[src/rtl/spmmio_arbiter_if.sv]
// Bus bundle for the two-master MMIO arbiter: both Wishbone master ports,
// the shared slave-side request/response, and the one-hot grant.
interface spmmio_arbiter_if;
    logic [0:23] m0_adr_i;
    logic        m0_stb_i;
    logic        m0_cyc_i;
    logic        m0_we_i;
    logic [0:3]  m0_sel_i;
    logic [0:31] m0_dat_i;
    logic        m0_ack_o;
    logic        m0_err_o;
    logic [0:31] m0_dat_o;

    logic [0:23] m1_adr_i;
    logic        m1_stb_i;
    logic        m1_cyc_i;
    logic        m1_we_i;
    logic [0:3]  m1_sel_i;
    logic [0:31] m1_dat_i;
    logic        m1_ack_o;
    logic        m1_err_o;
    logic [0:31] m1_dat_o;

    logic [0:23] s_adr_o;
    logic        s_stb_o;
    logic        s_cyc_o;
    logic        s_we_o;
    logic [0:3]  s_sel_o;
    logic [0:31] s_dat_o;
    logic        s_ack_i;
    logic [0:31] s_dat_i;

    logic [0:1]  grant_o;

    // Arbiter view
    modport slave (
        input  m0_adr_i, m0_stb_i, m0_cyc_i, m0_we_i, m0_sel_i, m0_dat_i,
        output m0_ack_o, m0_err_o, m0_dat_o,
        input  m1_adr_i, m1_stb_i, m1_cyc_i, m1_we_i, m1_sel_i, m1_dat_i,
        output m1_ack_o, m1_err_o, m1_dat_o,
        output s_adr_o, s_stb_o, s_cyc_o, s_we_o, s_sel_o, s_dat_o,
        input  s_ack_i, s_dat_i,
        output grant_o
    );

    // Environment view: the two masters plus the MMIO decoder
    modport master (
        output m0_adr_i, m0_stb_i, m0_cyc_i, m0_we_i, m0_sel_i, m0_dat_i,
        input  m0_ack_o, m0_err_o, m0_dat_o,
        output m1_adr_i, m1_stb_i, m1_cyc_i, m1_we_i, m1_sel_i, m1_dat_i,
        input  m1_ack_o, m1_err_o, m1_dat_o,
        input  s_adr_o, s_stb_o, s_cyc_o, s_we_o, s_sel_o, s_dat_o,
        output s_ack_i, s_dat_i,
        input  grant_o
    );
endinterface

[src/rtl/spmmio_arbiter.sv]
// Round-robin two-master Wishbone arbiter in front of the MMIO decoder.
// Optional stalled-strobe bus-error timeout: define SPMMIO_ARBITER_TIMEOUT_EN.
module spmmio_arbiter #(
    parameter int unsigned TIMEOUT_CYCLES = 255
) (
    input logic             clk,
    input logic             reset,
    spmmio_arbiter_if.slave bus
);

    typedef enum logic [1:0] {
        IDLE = 2'd0,
        GNT0 = 2'd1,
        GNT1 = 2'd2
    } state_t;

    state_t r_state;
    logic   r_last;

    logic w_g0;
    logic w_g1;
    logic w_leave;
    logic w_req_stb;
    logic w_mask;
    logic w_err;

    generate
        if (TIMEOUT_CYCLES < 2 || TIMEOUT_CYCLES > 65535) begin : g_bad_param
            $error("spmmio_arbiter: TIMEOUT_CYCLES out of range 2..65535");
        end
    endgenerate

    // Arbitration FSM; r_last remembers the most recently granted master
    always_ff @(posedge clk or posedge reset) begin
        if (reset) begin
            r_state <= IDLE;
            r_last  <= 1'b1;
        end else begin
            case (r_state)
                IDLE: begin
                    if (bus.m0_cyc_i && bus.m1_cyc_i) begin
                        if (r_last) begin
                            r_state <= GNT0;
                            r_last  <= 1'b0;
                        end else begin
                            r_state <= GNT1;
                            r_last  <= 1'b1;
                        end
                    end else if (bus.m0_cyc_i) begin
                        r_state <= GNT0;
                        r_last  <= 1'b0;
                    end else if (bus.m1_cyc_i) begin
                        r_state <= GNT1;
                        r_last  <= 1'b1;
                    end
                end
                GNT0: if (!bus.m0_cyc_i) r_state <= IDLE;
                GNT1: if (!bus.m1_cyc_i) r_state <= IDLE;
                default: r_state <= IDLE;
            endcase
        end
    end

    assign w_g0    = (r_state == GNT0);
    assign w_g1    = (r_state == GNT1);
    assign w_leave = (w_g0 && !bus.m0_cyc_i) || (w_g1 && !bus.m1_cyc_i) || (r_state == IDLE);

    assign bus.grant_o[0] = w_g0;
    assign bus.grant_o[1] = w_g1;

    assign w_req_stb   = w_g0 ? bus.m0_stb_i : (w_g1 ? bus.m1_stb_i : 1'b0);
    assign bus.s_cyc_o = w_g0 ? bus.m0_cyc_i : (w_g1 ? bus.m1_cyc_i : 1'b0);
    assign bus.s_stb_o = w_req_stb & ~w_mask;
    assign bus.s_we_o  = w_g0 ? bus.m0_we_i  : (w_g1 ? bus.m1_we_i  : 1'b0);
    assign bus.s_adr_o = w_g0 ? bus.m0_adr_i : (w_g1 ? bus.m1_adr_i : 24'h0);
    assign bus.s_sel_o = w_g0 ? bus.m0_sel_i : (w_g1 ? bus.m1_sel_i : 4'h0);
    assign bus.s_dat_o = w_g0 ? bus.m0_dat_i : (w_g1 ? bus.m1_dat_i : 32'h0);

    assign bus.m0_ack_o = bus.s_ack_i & w_g0 & bus.m0_stb_i;
    assign bus.m1_ack_o = bus.s_ack_i & w_g1 & bus.m1_stb_i;
    assign bus.m0_dat_o = w_g0 ? bus.s_dat_i : 32'h0;
    assign bus.m1_dat_o = w_g1 ? bus.s_dat_i : 32'h0;

    // Errors only reach a master still holding cyc/stb, so abandoned accesses stay silent
    assign bus.m0_err_o = w_err & w_g0 & bus.m0_cyc_i & bus.m0_stb_i;
    assign bus.m1_err_o = w_err & w_g1 & bus.m1_cyc_i & bus.m1_stb_i;

`ifdef SPMMIO_ARBITER_TIMEOUT_EN
    localparam logic [15:0] LP_LIMIT = 16'(TIMEOUT_CYCLES - 1);

    logic [15:0] r_cnt;
    logic        r_err;
    logic        w_stall;

    assign w_stall = bus.s_stb_o & ~bus.s_ack_i;

    // r_err is the one-cycle error pulse; stb is masked during it so the counter restarts
    always_ff @(posedge clk or posedge reset) begin
        if (reset) begin
            r_cnt <= 16'd0;
            r_err <= 1'b0;
        end else begin
            r_err <= 1'b0;
            if (w_leave || !w_stall) begin
                r_cnt <= 16'd0;
            end else if (r_cnt == LP_LIMIT) begin
                r_cnt <= 16'd0;
                r_err <= 1'b1;
            end else begin
                r_cnt <= r_cnt + 16'd1;
            end
        end
    end

    assign w_mask = r_err;
    assign w_err  = r_err & ~bus.s_ack_i;
`else
    assign w_mask = 1'b0;
    assign w_err  = 1'b0;
`endif

endmodule

[src/flat_wrapper.sv]
// flat-port wrapper written by rule: the top's interface ports become plain ports
module spmmio_arbiter_flat 
#(
    parameter int unsigned TIMEOUT_CYCLES = 255
)
  (clk, reset, bus_m0_adr_i, bus_m0_stb_i, bus_m0_cyc_i, bus_m0_we_i, bus_m0_sel_i, bus_m0_dat_i, bus_m0_ack_o, bus_m0_err_o, bus_m0_dat_o, bus_m1_adr_i, bus_m1_stb_i, bus_m1_cyc_i, bus_m1_we_i, bus_m1_sel_i, bus_m1_dat_i, bus_m1_ack_o, bus_m1_err_o, bus_m1_dat_o, bus_s_adr_o, bus_s_stb_o, bus_s_cyc_o, bus_s_we_o, bus_s_sel_o, bus_s_dat_o, bus_s_ack_i, bus_s_dat_i, bus_grant_o);
  spmmio_arbiter_if bus_i ();
  input logic clk;
  input logic reset;
  input wire logic [$bits(bus_i.m0_adr_i)-1:0] bus_m0_adr_i;
  input wire logic [$bits(bus_i.m0_stb_i)-1:0] bus_m0_stb_i;
  input wire logic [$bits(bus_i.m0_cyc_i)-1:0] bus_m0_cyc_i;
  input wire logic [$bits(bus_i.m0_we_i)-1:0] bus_m0_we_i;
  input wire logic [$bits(bus_i.m0_sel_i)-1:0] bus_m0_sel_i;
  input wire logic [$bits(bus_i.m0_dat_i)-1:0] bus_m0_dat_i;
  output wire logic [$bits(bus_i.m0_ack_o)-1:0] bus_m0_ack_o;
  output wire logic [$bits(bus_i.m0_err_o)-1:0] bus_m0_err_o;
  output wire logic [$bits(bus_i.m0_dat_o)-1:0] bus_m0_dat_o;
  input wire logic [$bits(bus_i.m1_adr_i)-1:0] bus_m1_adr_i;
  input wire logic [$bits(bus_i.m1_stb_i)-1:0] bus_m1_stb_i;
  input wire logic [$bits(bus_i.m1_cyc_i)-1:0] bus_m1_cyc_i;
  input wire logic [$bits(bus_i.m1_we_i)-1:0] bus_m1_we_i;
  input wire logic [$bits(bus_i.m1_sel_i)-1:0] bus_m1_sel_i;
  input wire logic [$bits(bus_i.m1_dat_i)-1:0] bus_m1_dat_i;
  output wire logic [$bits(bus_i.m1_ack_o)-1:0] bus_m1_ack_o;
  output wire logic [$bits(bus_i.m1_err_o)-1:0] bus_m1_err_o;
  output wire logic [$bits(bus_i.m1_dat_o)-1:0] bus_m1_dat_o;
  output wire logic [$bits(bus_i.s_adr_o)-1:0] bus_s_adr_o;
  output wire logic [$bits(bus_i.s_stb_o)-1:0] bus_s_stb_o;
  output wire logic [$bits(bus_i.s_cyc_o)-1:0] bus_s_cyc_o;
  output wire logic [$bits(bus_i.s_we_o)-1:0] bus_s_we_o;
  output wire logic [$bits(bus_i.s_sel_o)-1:0] bus_s_sel_o;
  output wire logic [$bits(bus_i.s_dat_o)-1:0] bus_s_dat_o;
  input wire logic [$bits(bus_i.s_ack_i)-1:0] bus_s_ack_i;
  input wire logic [$bits(bus_i.s_dat_i)-1:0] bus_s_dat_i;
  output wire logic [$bits(bus_i.grant_o)-1:0] bus_grant_o;
  assign bus_i.m0_adr_i = bus_m0_adr_i;
  assign bus_i.m0_stb_i = bus_m0_stb_i;
  assign bus_i.m0_cyc_i = bus_m0_cyc_i;
  assign bus_i.m0_we_i = bus_m0_we_i;
  assign bus_i.m0_sel_i = bus_m0_sel_i;
  assign bus_i.m0_dat_i = bus_m0_dat_i;
  assign bus_m0_ack_o = bus_i.m0_ack_o;
  assign bus_m0_err_o = bus_i.m0_err_o;
  assign bus_m0_dat_o = bus_i.m0_dat_o;
  assign bus_i.m1_adr_i = bus_m1_adr_i;
  assign bus_i.m1_stb_i = bus_m1_stb_i;
  assign bus_i.m1_cyc_i = bus_m1_cyc_i;
  assign bus_i.m1_we_i = bus_m1_we_i;
  assign bus_i.m1_sel_i = bus_m1_sel_i;
  assign bus_i.m1_dat_i = bus_m1_dat_i;
  assign bus_m1_ack_o = bus_i.m1_ack_o;
  assign bus_m1_err_o = bus_i.m1_err_o;
  assign bus_m1_dat_o = bus_i.m1_dat_o;
  assign bus_s_adr_o = bus_i.s_adr_o;
  assign bus_s_stb_o = bus_i.s_stb_o;
  assign bus_s_cyc_o = bus_i.s_cyc_o;
  assign bus_s_we_o = bus_i.s_we_o;
  assign bus_s_sel_o = bus_i.s_sel_o;
  assign bus_s_dat_o = bus_i.s_dat_o;
  assign bus_i.s_ack_i = bus_s_ack_i;
  assign bus_i.s_dat_i = bus_s_dat_i;
  assign bus_grant_o = bus_i.grant_o;
  spmmio_arbiter #(.TIMEOUT_CYCLES(TIMEOUT_CYCLES)) u_core (.clk(clk), .reset(reset), .bus(bus_i));
endmodule
[config.mk]
export PLATFORM = asap7
export DESIGN_NAME = spmmio_arbiter_flat
export DESIGN_NICKNAME = d
export VERILOG_FILES = /design/src/rtl/spmmio_arbiter_if.sv /design/src/rtl/spmmio_arbiter.sv /design/src/flat_wrapper.sv
export SDC_FILE = /design/constraint.sdc
export NUM_CORES = 1
export LEC_CHECK = 0
export BUFFER_PORTS_ARGS = -buffer_cell BUFx2_ASAP7_75t_R
export CAP_MARGIN = 20
export CORE_MARGIN = 1
export CORE_UTILIZATION = 37
export CORNER = TC
export DETAILED_ROUTE_END_ITERATION = 6
export PLACE_DENSITY = 0.84
export SYNTH_ARGS = -nofsm -noshare
export SYNTH_HDL_FRONTEND = slang
export SYNTH_SLANG_ARGS = --single-unit
[constraint.sdc]
# times in ps, capacitances in fF
create_clock -name clk -period 260 [get_ports clk]
set_input_delay 52 -clock clk [delete_from_list [all_inputs] [get_ports clk]]
set_output_delay 52 -clock clk [all_outputs]
set_load 1 [all_outputs]
After elaboration in Yosys (flattened, before gate mapping)
Index checks and enable logic that the tools add are counted.
{ "classes": {"add_sub_neg": 0, "n_mul": 0, "div": 0, "order_cmp": 0, "eq_ne": 5, "shift": 0, "mux": 25, "bitwise": 4, "reduce_logical": 5} }
{ "ops": {"columns": ["cell", "count"], "rows": [
  ["$mux W32", 4],
  ["$mux W24", 2],
  ["$mux W2", 6],
  ["$mux W1", 10],
  ["$mux W4", 2],
  ["$pmux W2 S3", 1],
  ["$and A1 B1 Y1", 4],
  ["$ne A2 B2 Y1 const B", 2],
  ["$ne A4 B3 Y1 const B", 1],
  ["$reduce_and A3 Y1", 1],
  ["$reduce_bool A3 Y1", 1],
  ["$eq A2 B1 Y1 const B", 1],
  ["$eq A2 B2 Y1 const B", 1],
  ["$logic_not A2 Y1", 1],
  ["$reduce_and A2 Y1", 1],
  ["$logic_and A1 B1 Y1", 1]
]} }
{ "word_totals": {"register_bits": 3, "latch_bits": 0, "mem_bits_rw": 0, "romBits": 0, "input_bits": 161, "out_inout_bits": 133, "memories": 0} }

Longest topological paths before layout
Gate-level depths: netlist of run 1.
{ "logic_depth": {"word_depth": 4, "ltp_mapped": 5, "ltp_nobuf": 2} }

Worst setup path before layout of run 1
OpenSTA, ideal clock, no wires.
{ "synth_path": {"kind": "flip-flop to output port", "startpoint": "register u_core.r_state[0]", "endpoint": "output bus_grant_o[1]", "arrival_time_ps": 179.7, "required_ps": 208.0, "setup_slack_ps": 28.3, "path_stages_with_launch": 6, "n_path_buf": 3, "path_cell_list": "DFFASRHQNx1 -> INVx3 -> BUFx6f -> BUFx3 -> AND2x2 -> BUFx2"} }
{ "synth_via": {"elab_chain_len": 1} }
{ "synth_rtl": {"columns": ["item", "line", "text"], "rows": [
  ["from (decl)", "spmmio_arbiter.sv:17", "state_t r_state;"],
  ["from (signal assigned)", "spmmio_arbiter.sv:36", "r_state <= IDLE;"],
  ["from (signal assigned)", "spmmio_arbiter.sv:43", "r_state <= GNT0;"],
  ["from (signal assigned)", "spmmio_arbiter.sv:46", "r_state <= GNT1;"],
  ["$eq A2 B1 Y1", "spmmio_arbiter.sv:64", "assign w_g0 = (r_state == GNT0);"],
  ["to (decl)", "flat_wrapper.sv:36", "output wire logic [$bits(bus_i.grant_o)-1:0] bus_grant_o;"]
]} }
Every way passes these cells.

Final worst setup path of run 1
{ "layout_path": {"startpoint": "register u_core.r_state[1]", "endpoint": "output bus_s_dat_o[17]"} }
{ "layout_via": {"elab_chain_len": 3, "elab_cells_between_ends": 4} }
{ "layout_rtl": {"columns": ["item", "line", "text"], "rows": [
  ["$eq A2 B2 Y1", "spmmio_arbiter.sv:65", "assign w_g1 = (r_state == GNT1);"],
  ["$mux W32", "spmmio_arbiter.sv:77", "assign bus.s_dat_o = w_g0 ? bus.m0_dat_i : (w_g1 ? bus.m1_dat_i : 32'h0);"],
  ["$mux W32 *", "spmmio_arbiter.sv:77", null],
  ["to (decl)", "flat_wrapper.sv:33", "output wire logic [$bits(bus_i.s_dat_o)-1:0] bus_s_dat_o;"]
]} }
Mark *: on every way between the ends. The rest lies on a longest branch, timed or not.

==> insert_results.sql, run 1 <==
INSERT INTO impl_metrics (metric_group, metric, value, unit) VALUES
('clocking', 'cts_root_buf', 'BUFx2_ASAP7_75t_R', ''),
('finish', 'stdcell_area', '58.0', 'um2'),
('routing', 'vias_per_cell', '6.65', ''),
('clocking', 'numCtsBuffers', '3', ''),
('timing', 'clock.fmax', '3650', 'MHz'),
('grt', 'pin_count_of_the_biggest_net_entering_global_routing', '27', ''),
('grt', 'grt_pass1_vias', '4236', ''),
('timing', 'clock_skew', '1.31', 'ps'),
('die', 'chipHeight', '11.4', 'um'),
('job', 'drv.max_cap_violation_count', '0', ''),
('timing', 'worst_slew_slack_as_a_fraction_of_its_limit', '89.4', '%'),
('place', 'post-place-ws', '2.91', 'ps'),
('routing', 'routedWlPerCell', '2.17', 'um'),
('worst_setup_path', 'critical-path-slowest-cell', 'DFFASRHQNx1_ASAP7_75t_R', ''),
('finish', 'fin_util', '67.2', '%'),
('power_and_ir_drop', 'power.ir.vdd_worst', '0.00266', 'V'),
('die', 'start_util', '38.2', '%'),
('worst_setup_path', 'critical_path_peak_fanout', '26', ''),
('timing', 'slew_viol_final', '0', ''),
('finish', 'non_filler_instances', '662', ''),
('yosys', 'postSynthRegisterBits', '3', ''),
('die', 'fp-row-count', '34', ''),
('worst_setup_path', 'category_of_cells_accounting_for_the_largest_share_of_critical_path_delay', 'buffers and inverters', ''),
('place', 'numPortBuffers', '291', ''),
('routing', 'detailroute.via_count', '4403', ''),
('outcome', 'violations', 'negative setup slack', ''),
('yosys', 'post_synth_inst_count', '317', ''),
('grt', 'global_route.overflow_total', '0', ''),
('finish', 'final_layout_size_suffix_gt1_share', '86.4', '%'),
('die', 'floorplan.io_pins', '294', ''),
('routing', 'drt_pass1_iterations', '4', ''),
('clocking', 'ctsLongestPathBuffers', '2', ''),
('yosys', 'synthDistinctLibCells', '21', ''),
('timing', 'timing_hold_violations_final', '0', ''),
('grt', 'first_pass_grt_wire_length', '2130', 'um'),
('yosys', 'mappedNetlistArea', '32.9', 'um2'),
('routing', 'routed_wirelength', '1440', 'um'),
('hold_path', 'min_delay_path_class', 'input port to asynchronous set/reset pin', ''),
('timing', 'worst_pin_slew', '34.0', 'ps'),
('power_and_ir_drop', 'pwr_density_cell', '10500', 'nW/um2'),
('die', 'chipWidth', '11.4', 'um'),
('finish', 'synthToLayoutAreaGrowth', '76.0', '%'),
('worst_setup_path', 'timing.critical_path.arrival', '222', 'ps'),
('worst_setup_path', 'crit_required', '208', 'ps'),
('timing', 'grt_setup_unrepaired', 'true', ''),
('die', 'die_area', '131', 'um2'),
('worst_setup_path', 'critical_path.max_stage_delay', '58', 'ps'),
('worst_setup_path', 'critPathBufInv', '3', ''),
('grt', 'grt_util_all_layers', '12.3', '%'),
('place', 'placed_area', '53.6', 'um2'),
('timing', 'timing.final.ws_setup', '-14.3', 'ps'),
('yosys', 'ys.warnings.count', '1', ''),
('worst_setup_path', 'critical_path.endpoint_type', 'primary output', ''),
('worst_setup_path', 'cp-start-kind', 'flip-flop', ''),
('worst_setup_path', 'type_of_the_worst_setup_path', 'flip-flop to primary output', ''),
('clocking', 'clock_tree_from_tritoncts', 'done', ''),
('timing', 'setup_viol_count_final', '130', ''),
('place', 'placedCellCount', '648', ''),
('power_and_ir_drop', 'total_leakage_power', '60.1', 'nW'),
('worst_setup_path', 'path_cells', 'BUFx6f, BUFx12f, AND2x2, AO22x2, BUFx2', ''),
('clocking', 'clkSlewWorstSetupHoldPaths', '10', 'ps'),
('timing', 'fin_crit', '274', 'ps'),
('routing', 'ant_nets', '0', ''),
('clocking', 'clock-sinks', '3', ''),
('clocking', 'worstSkewPairLatency', '34', 'ps'),
('finish', 'antenna_cells', '0', ''),
('place', 'routabilityCongestion', '0.636', ''),
('finish', 'finish.net_count', '756', ''),
('power_and_ir_drop', 'p_total', '0.000608', 'W'),
('yosys', 'ys_seq_area_share', '3.45', '%'),
('place', 'dp.final_hpwl', '1100', 'um'),
('timing', 'timing.final.crit_share', '106', '%'),
('outcome', 'run_status', 'finished with violations', ''),
('yosys', 'post_synth.cell_area_avg', '0.104', 'um2'),
('die', 'core_area', '86.3', 'um2'),
('routing', 'first_iter_violations', '52', ''),
('routing', 'drc', '0', ''),
('clocking', 'cts_htree_levels', '1', '');
layer usage:
metal	track usage [%]	wire [um]	part of all wire (%)
M3	23.6	633	44
M6	0	0	0
M4	7.18	220	15
M7	0	0	0
M5	6.75	140	9.7
M2	23.2	443	31
through the flow:
stage / setup TNS, ps / hold WS, ps
floorplan: 0 / 38.0
global placement: 0 / 55.8
detailed placement: 0 / 56.3
CTS: -777 / 18.7
global route: -1949 / 17.4
finish: -1004 / 19.2
what timing repair did:
item	in CTS	in global routing
setup buffers	2	0
hold buffers	0	0
resized for setup	67	17
setup endpoints to repair	131	131
pin swaps	5	12
cloned	6	2
path summary, 6_finish.rpt:
kind	from	depth (start not counted)	to	slack, ps
setup / recovery	u_core.r_state[1]$_DFFE_PP0P_	5	bus_s_dat_o[17]	-14
hold / removal	reset	2	u_core.r_state[0]$_DFFE_PP0P_	19
setup reg to reg	u_core.r_state[0]$_DFFE_PP0P_	5	u_core.r_last$_DFFE_PP1P_	52
hold reg to reg	u_core.r_last$_DFFE_PP1P_	2	u_core.r_last$_DFFE_PP1P_	77
max in group asynchronous	reset	2	u_core.r_last$_DFFE_PP1P_	214
min in group clk	bus_m0_cyc_i	3	u_core.r_state[0]$_DFFE_PP0P_	49
cell usage after synthesis, drive strengths merged:
library cell	count	area [um2]
DFFASRHQN	3	1.14
OA211	1	0.117
AO22	63	9.19
AND3	65	5.69
AND2	126	11.0
TIELO	1	0.0437
BUF	46	4.65
NAND3	1	0.160
NAND2	2	0.233
INV	4	0.219
TIEHI	1	0.0437
AND4	2	0.204
NOR2	1	0.0875
OAI22	1	0.146
worst reg2reg max path, delay by kind of cell (launching register included):
kind                   cells  stage delay (ps)
AOI/OAI and AO/OA          1               26
and+or+nand+nor            1               30
DFF                        1               57
buffers and inverters      3               78
logic make-up after synthesis:
family / after synthesis / share of synthesized area [%]
buffers and inverters: 50 / 14.8
other: 2 / 0.266
AND/OR/NAND/NOR: 197 / 52.8
flip-flops: 3 / 3.45
AO/OA/AOI/OAI: 65 / 28.7
report_power, final:
group / switching [W] / internal (W)
Sequential: 0.00000289 / 0.0000177
Combinational: 0.000231 / 0.000335
Clock: 0.00000713 / 0.0000153
sequential cells by signal (all words and copies together) (netlist names):
signal,cells
u_core.r_state,2
u_core.r_last,1
area by class of cell:
class	count	area, um2
fillers	462	28.3
multi-input cells	262	27.0
repair buffers	316	27.0
well taps	68	1.98
flip-flops and latches	3	1.14
inverters	4	0.321
clock buffers	4	0.292
tie cells	5	0.219
placed cells by master (no fill, tap or decap), drive strengths merged:
cell type,instances
BUF,320
AND2,126
AND3,65
AO22,63
INV,4
DFFASRHQN,3
TIEHI,3
AND4,2
TIELO,2
NAND2,2
NOR2,1
NAND3,1
OA211,1
OAI22,1
Power figures use the tool's default switching activity.
==> inputs of run 2 (changes only) <==
--- a/config.mk
+++ b/config.mk
@@ -7,6 +7,7 @@
 export LEC_CHECK = 0
 export BUFFER_PORTS_ARGS = -buffer_cell BUFx2_ASAP7_75t_R
 export CAP_MARGIN = 20
+export CORE_ASPECT_RATIO = 1.75
 export CORE_MARGIN = 1
 export CORE_UTILIZATION = 37
 export CORNER = TC
==> insert_results.sql, run 2 (synthesized netlist as in run 1, its figures left out) <==
INSERT INTO impl_metrics (metric_group, metric, value, unit) VALUES
('power_and_ir_drop', 'total_leakage_power', '65.6', 'nW'),
('clocking', 'worstSkewPairLatency', '44', 'ps'),
('finish', 'biggestRegsByFlops', 'u_core.r_state x2, u_core.r_last x1', ''),
('power_and_ir_drop', 'p_total', '0.000667', 'W'),
('worst_setup_path', 'critical_path_peak_fanout', '8', ''),
('finish', 'mostFrequentLayoutCells', 'BUFx2_ASAP7_75t_R (202), AND2x2_ASAP7_75t_R (110), BUFx3_ASAP7_75t_R (95)', ''),
('worst_setup_path', 'crit_required', '208', 'ps'),
('clocking', 'cts_root_buf', 'BUFx4_ASAP7_75t_R', ''),
('routing', 'drt_pass1_iterations', '4', ''),
('worst_setup_path', 'logic_depth_of_the_worst_register_to_register_path', '5', ''),
('timing', 'fin_crit', '294', 'ps'),
('die', 'die_area', '132', 'um2'),
('routing', 'first_iter_violations', '61', ''),
('grt', 'global_route.usage.m3', '24.9', '%'),
('timing', 'grt_setup_unrepaired', 'true', ''),
('timing', 'clock.fmax', '3400', 'MHz'),
('worst_setup_path', 'timing.critical_path.arrival', '242', 'ps'),
('worst_setup_path', 'critical_path.endpoint_type', 'primary output', ''),
('grt', 'grt_util_all_layers', '12.3', '%'),
('outcome', 'violations', 'negative setup slack', ''),
('clocking', 'clock-sinks', '3', ''),
('routing', 'm3RoutedLength', '695', 'um'),
('finish', 'synthToLayoutAreaGrowth', '86.3', '%'),
('routing', 'm4_wirelength_from_detailed_routing', '195', 'um'),
('worst_setup_path', 'type_of_the_worst_setup_path', 'flip-flop to primary output', ''),
('timing', 'worst_slew_slack_as_a_fraction_of_its_limit', '87.1', '%'),
('place', 'post-place-ws', '6.87', 'ps'),
('die', 'chipWidth', '9.13', 'um'),
('finish', 'fin_util', '71.4', '%'),
('place', 'routabilityCongestion', '0.603', ''),
('timing', 'slew_viol_final', '0', ''),
('power_and_ir_drop', 'power.ir.vdd_worst', '0.00311', 'V'),
('routing', 'routed_wirelength', '1480', 'um'),
('die', 'start_util', '38.3', '%'),
('clocking', 'postCtsHoldBufs', '0', ''),
('die', 'core_area', '85.9', 'um2'),
('clocking', 'clkSlewWorstSetupHoldPaths', '10', 'ps'),
('finish', 'largest_reg_flops', '2', ''),
('routing', 'drc', '0', ''),
('finish', 'largest_register', 'u_core.r_state', ''),
('place', 'placedCellCount', '667', ''),
('place', 'numPortBuffers', '291', ''),
('routing', 'ant_nets', '0', ''),
('finish', 'antenna_cells', '0', ''),
('worst_setup_path', 'ff2ff_setup_slack', '53', 'ps'),
('grt', 'grt_pass1_vias', '4211', ''),
('timing', 'setup_viol_count_final', '131', ''),
('grt', 'global_route.overflow_total', '0', ''),
('worst_setup_path', 'critical_path.reg2reg.endpoint', 'u_core.r_last$_DFFE_PP1P_', ''),
('grt', 'grt_util_m4', '6.33', '%'),
('die', 'fp-row-count', '45', ''),
('finish', 'finish.net_count', '763', ''),
('clocking', 'clock_tree_from_tritoncts', 'done', ''),
('finish', 'layout.cells.most_common', 'BUFx2_ASAP7_75t_R', ''),
('worst_setup_path', 'path_cells', 'BUFx3, BUFx12f, BUFx12f, AND2x2, AO22x2, BUFx3', ''),
('place', 'dp.final_hpwl', '1090', 'um'),
('finish', 'filler_cell_count', '445', ''),
('routing', 'routedWlPerCell', '2.14', 'um'),
('worst_setup_path', 'critical-path-slowest-cell', 'DFFASRHQNx1_ASAP7_75t_R', ''),
('grt', 'first_pass_grt_wire_length', '2120', 'um'),
('grt', 'pin_count_of_the_biggest_net_entering_global_routing', '60', ''),
('timing', 'timing.final.crit_share', '113', '%'),
('routing', 'wl_m2', '416', 'um'),
('outcome', 'run_status', 'finished with violations', ''),
('grt', 'm2_layer_usage_reported_by_global_route', '21.3', '%'),
('timing', 'timing.final.ws_setup', '-34.2', 'ps'),
('grt', 'grt_busiest_layer', 'M3', ''),
('finish', 'non_filler_instances', '691', ''),
('die', 'floorplan.io_pins', '294', ''),
('clocking', 'cts_htree_levels', '1', ''),
('clocking', 'ctsLongestPathBuffers', '2', ''),
('worst_setup_path', 'category_of_cells_accounting_for_the_largest_share_of_critical_path_delay', 'buffers and inverters', ''),
('clocking', 'numCtsBuffers', '3', ''),
('timing', 'timing_hold_violations_final', '0', ''),
('power_and_ir_drop', 'pwr_density_cell', '10900', 'nW/um2'),
('worst_setup_path', 'worst_r2r_startpoint', 'u_core.r_state[1]$_DFFE_PP0P_', ''),
('timing', 'worst_pin_slew', '41.2', 'ps'),
('job', 'drv.max_cap_violation_count', '0', ''),
('worst_setup_path', 'cp-start-kind', 'flip-flop', ''),
('worst_setup_path', 'critical_path.max_stage_delay', '60', 'ps'),
('routing', 'vias_per_cell', '6.32', ''),
('die', 'chipHeight', '14.5', 'um'),
('hold_path', 'min_delay_path_class', 'input port to asynchronous set/reset pin', ''),
('timing', 'clock_skew', '0.741', 'ps'),
('worst_setup_path', 'critPathBufInv', '4', ''),
('finish', 'final_layout_size_suffix_gt1_share', '86.5', '%'),
('routing', 'detailroute.via_count', '4370', '');
run 2: worst max-delay path by stage:
stage | start | to | depth (start not counted)
6_report | u_core.r_state[1]$_DFFE_PP0P_ | bus_s_adr_o[20] | 6
5_1_grt | u_core.r_state[1]$_DFFE_PP0P_ | bus_s_stb_o | 6
4_1_cts | u_core.r_state[1]$_DFFE_PP0P_ | bus_s_stb_o | 5
3_5_place_dp | u_core.r_state[0]$_DFFE_PP0P_ | bus_m0_dat_o[2] | 5
3_3_place_gp | u_core.r_state[0]$_DFFE_PP0P_ | bus_m0_dat_o[1] | 5
2_1_floorplan | u_core.r_state[0]$_DFFE_PP0P_ | bus_grant_o[1] | 5
run 2: metrics by stage:
step                      setup TNS [ps]  hold WS, ps  cell area, um2
after global placement                 0         55.9            54.0
final                              -3235         8.56            61.4
after global routing               -4010         9.83            61.4
after floorplan                        0         38.0            33.1
after CTS                          -2725         8.48            58.8
after detailed placement               0         55.7            54.0
run 2: worst register-to-register path: cells and delay by family (launching register included):
kind	cells	stage delay, ps
simple gates	1	25
buf+inv	3	81
flops	1	60
compound gates	1	23
run 2: area by class of cell:
| cell class | count | area, um2 | area share [%] |
|---|---|---|---|
| clock buffers | 4 | 0.379 | 0.618 |
| well taps | 90 | 2.62 | 4.28 |
| flip-flops and latches | 3 | 1.14 | 1.85 |
| inverters | 4 | 0.321 | 0.523 |
| repair buffers | 322 | 28.8 | 47.0 |
| multi-input cells | 262 | 27.8 | 45.3 |
| tie cells | 5 | 0.219 | 0.356 |
| repair inverters | 1 | 0.0875 | 0.143 |
run 2: what timing repair did:
item,CTS,global route
pin swaps,19,9
cloned,9,5
gates resized for setup,102,59
setup buffers,5,2
setup endpoints to repair,131,131
run 2: power by group:
part           leakage [nW]  internal [W]  total [W]  switching [W]
Combinational          64.6      0.000372   0.000614       0.000241
Sequential            0.504     0.0000177  0.0000211     0.00000343
Clock                 0.426     0.0000242  0.0000319     0.00000770
Total                  65.6      0.000414   0.000667       0.000253
run 2: per-layer routing:
metal  share of wire, %  up-vias
M6                    0        0
M1                    -     1661
M4                   13      168
M5                   12        0
M7                    0        -
M2                   28     2106
M3                   47      435
==> inputs of run 3 (changes only) <==
--- a/config.mk
+++ b/config.mk
@@ -11,6 +11,7 @@
 export CORE_MARGIN = 1
 export CORE_UTILIZATION = 37
 export CORNER = TC
+export CTS_BUF_LIST = BUFx4_ASAP7_75t_R
 export DETAILED_ROUTE_END_ITERATION = 6
 export PLACE_DENSITY = 0.84
 export SYNTH_ARGS = -nofsm -noshare
==> insert_results.sql, run 3 (synthesized netlist as in run 1, its figures left out) <==
INSERT INTO impl_metrics (metric_group, metric, value, unit) VALUES
('outcome', 'run_status', 'finished with violations', ''),
('outcome', 'violations', 'negative setup slack', ''),
('power_and_ir_drop', 'swShare', '37.9', '%'),
('routing', 'routedWlPerCell', '2.14', 'um'),
('power_and_ir_drop', 'power.internal', '0.000411', 'W'),
('finish', 'layout.cells.most_common', 'BUFx2_ASAP7_75t_R', ''),
('finish', 'antenna_cells', '0', ''),
('grt', 'first_pass_grt_wire_length', '2120', 'um'),
('worst_setup_path', 'path_cells', 'BUFx3, BUFx12f, BUFx12f, AND2x2, AO22x2, BUFx2', ''),
('routing', 'drt_pass1_iterations', '4', ''),
('routing', 'drc', '0', ''),
('finish', 'mostFrequentLayoutCells', 'BUFx2_ASAP7_75t_R (214), AND2x2_ASAP7_75t_R (114), BUFx3_ASAP7_75t_R (82)', ''),
('clocking', 'cts_htree_levels', '1', ''),
('finish', 'largest_reg_flops', '2', ''),
('grt', 'pin_count_of_the_biggest_net_entering_global_routing', '60', ''),
('timing', 'grt_setup_unrepaired', 'true', ''),
('finish', 'finish.net_count', '763', ''),
('power_and_ir_drop', 'p_clk_share', '5.3', '%'),
('hold_path', 'min_delay_path_class', 'input port to asynchronous set/reset pin', ''),
('die', 'die_area', '132', 'um2'),
('routing', 'routed_wirelength', '1480', 'um'),
('power_and_ir_drop', 'total_leakage_power', '64.5', 'nW'),
('clocking', 'clkSlewWorstSetupHoldPaths', '10', 'ps'),
('die', 'chipHeight', '14.5', 'um'),
('routing', 'detailroute.via_count', '4390', ''),
('timing', 'worst_slew_slack_as_a_fraction_of_its_limit', '86.5', '%'),
('timing', 'setup_viol_count_final', '131', ''),
('timing', 'whs', '8.54', 'ps'),
('job', 'drv.max_cap_violation_count', '0', ''),
('place', 'routabilityCongestion', '0.603', ''),
('finish', 'non_filler_instances', '691', ''),
('worst_setup_path', 'critical_path.endpoint_type', 'primary output', ''),
('clocking', 'postCtsHoldBufs', '0', ''),
('worst_setup_path', 'timing.critical_path.arrival', '244', 'ps'),
('timing', 'clock.fmax', '3380', 'MHz'),
('grt', 'global_route.overflow_total', '0', ''),
('die', 'chipWidth', '9.13', 'um'),
('worst_setup_path', 'type_of_the_worst_setup_path', 'flip-flop to primary output', ''),
('finish', 'biggestRegsByFlops', 'u_core.r_state x2, u_core.r_last x1', ''),
('routing', 'wl_m2', '421', 'um'),
('timing', 'fin_crit', '296', 'ps'),
('timing', 'slew_viol_final', '0', ''),
('clocking', 'numCtsBuffers', '3', ''),
('timing', 'timing.final.crit_share', '114', '%'),
('timing', 'worst_pin_slew', '43.2', 'ps'),
('grt', 'grt_util_all_layers', '12.3', '%'),
('power_and_ir_drop', 'pwr_density_cell', '10900', 'nW/um2'),
('finish', 'largest_register', 'u_core.r_state', ''),
('clocking', 'clock-sinks', '3', ''),
('place', 'numPortBuffers', '291', ''),
('place', 'dp.final_hpwl', '1090', 'um'),
('worst_setup_path', 'ff2ff_setup_slack', '53', 'ps'),
('die', 'floorplan.io_pins', '294', ''),
('finish', 'final_layout_size_suffix_gt1_share', '86.5', '%'),
('die', 'core_area', '85.9', 'um2'),
('clocking', 'clock_tree_from_tritoncts', 'done', ''),
('place', 'post-place-ws', '6.87', 'ps'),
('worst_setup_path', 'critical_path.max_stage_delay', '60', 'ps'),
('worst_setup_path', 'cell_mode_on_critical_path', 'BUFx12f_ASAP7_75t_R', ''),
('clocking', 'worstSkewPairLatency', '44', 'ps'),
('place', 'placedCellCount', '667', ''),
('power_and_ir_drop', 'switchingPower', '0.000251', 'W'),
('timing', 'clock_skew', '0.765', 'ps'),
('power_and_ir_drop', 'power.share.sequential', '3.2', '%'),
('clocking', 'ctsLongestPathBuffers', '2', ''),
('power_and_ir_drop', 'power.ir.vdd_worst', '0.00311', 'V'),
('worst_setup_path', 'crit_required', '208', 'ps'),
('worst_setup_path', 'critical-path-slowest-cell', 'DFFASRHQNx1_ASAP7_75t_R', ''),
('routing', 'first_iter_violations', '39', ''),
('timing', 'timing_hold_violations_final', '0', ''),
('routing', 'm4_wirelength_from_detailed_routing', '188', 'um'),
('die', 'start_util', '38.3', '%'),
('worst_setup_path', 'cp-start-kind', 'flip-flop', ''),
('routing', 'ant_nets', '0', ''),
('timing', 'setup-tns-final', '-3230', 'ps'),
('clocking', 'cts_root_buf', 'BUFx4_ASAP7_75t_R', ''),
('worst_setup_path', 'critical_path_peak_fanout', '8', ''),
('routing', 'm3RoutedLength', '701', 'um'),
('finish', 'synthToLayoutAreaGrowth', '84.9', '%'),
('routing', 'vias_per_cell', '6.35', ''),
('grt', 'grt_pass1_vias', '4212', ''),
('power_and_ir_drop', 'power.share.combinational', '91.6', '%'),
('timing', 'timing.final.ws_setup', '-36.1', 'ps'),
('die', 'fp-row-count', '45', '');
run 3: changes by cell type in the layout (fill, tap and decap cells not counted), moves of 2 or more:
cell / delta
AND2x2_ASAP7_75t_R: +4
AND2x4_ASAP7_75t_R: -4
BUFx2_ASAP7_75t_R: +12
BUFx3_ASAP7_75t_R: -13
BUFx6f_ASAP7_75t_R: +2
run 3: layout make-up:
class                           instances  area (um2)
Timing Repair Buffer                  322        28.5
Tie cell                                5       0.219
Fill cell                             451        25.1
Sequential cell                         3        1.14
Inverter                                4       0.321
Tap cell                               90        2.62
Timing Repair inverter                  1      0.0875
Multi-Input combinational cell        262        27.5
Clock buffer                            4       0.408
run 3: critical path: cells and delay by family, from the launching register on:
kind	cells	cell delay, ps
compound gates	1	25
flops	1	60
simple gates	1	22
buf+inv	4	88
run 3: power groups by stage:
stage	logic, W	registers [W]	clock network (W)
final	0.000606	0.0000211	0.0000349
after global routing	0.000626	0.0000214	0.0000364
after CTS	0.000567	0.0000209	0.0000351
after detailed placement	0.000483	0.0000225	0
after global placement	0.000477	0.0000223	0
after floorplan	0.000348	0.0000219	0
run 3: worst paths after layout:
path | from | endpoint | depth (start not counted)
setup / recovery | u_core.r_state[1]$_DFFE_PP0P_ | bus_s_adr_o[22] | 6
hold / removal | reset | u_core.r_state[1]$_DFFE_PP0P_ | 2
setup reg to reg | u_core.r_state[1]$_DFFE_PP0P_ | u_core.r_last$_DFFE_PP1P_ | 5
hold reg to reg | u_core.r_last$_DFFE_PP1P_ | u_core.r_last$_DFFE_PP1P_ | 2
max in group asynchronous | reset | u_core.r_last$_DFFE_PP1P_ | 2
min in group clk | bus_m0_cyc_i | u_core.r_last$_DFFE_PP1P_ | 3
run 3: per-stage QoR:
step	instance area [um2]	power, W	utilization [%]
CTS	58.8	0.000623	68.4
detailed placement	54.0	0.000506	62.8
global route	60.9	0.000684	70.8
finish	60.9	0.000662	70.8
floorplan	33.1	0.000370	-
global placement	54.0	0.000500	62.8
run 3: timing repair:
item / in CTS / in global routing
setup endpoints to repair: 131 / 131
setup buffers: 5 / 2
gates resized for setup: 102 / 42
cloned: 9 / 5
pin swaps: 19 / 5
run 3: routing by layer:
layer  GRT usage (%)  up-vias  part of all wire [%]
M4              6.33      163                    13
M1                 -     1661                     -
M7                 0        -                     0
M6                 0        0                     0
M5              7.78        0                    11
M2              21.3     2130                    28
M3              24.9      436                    47
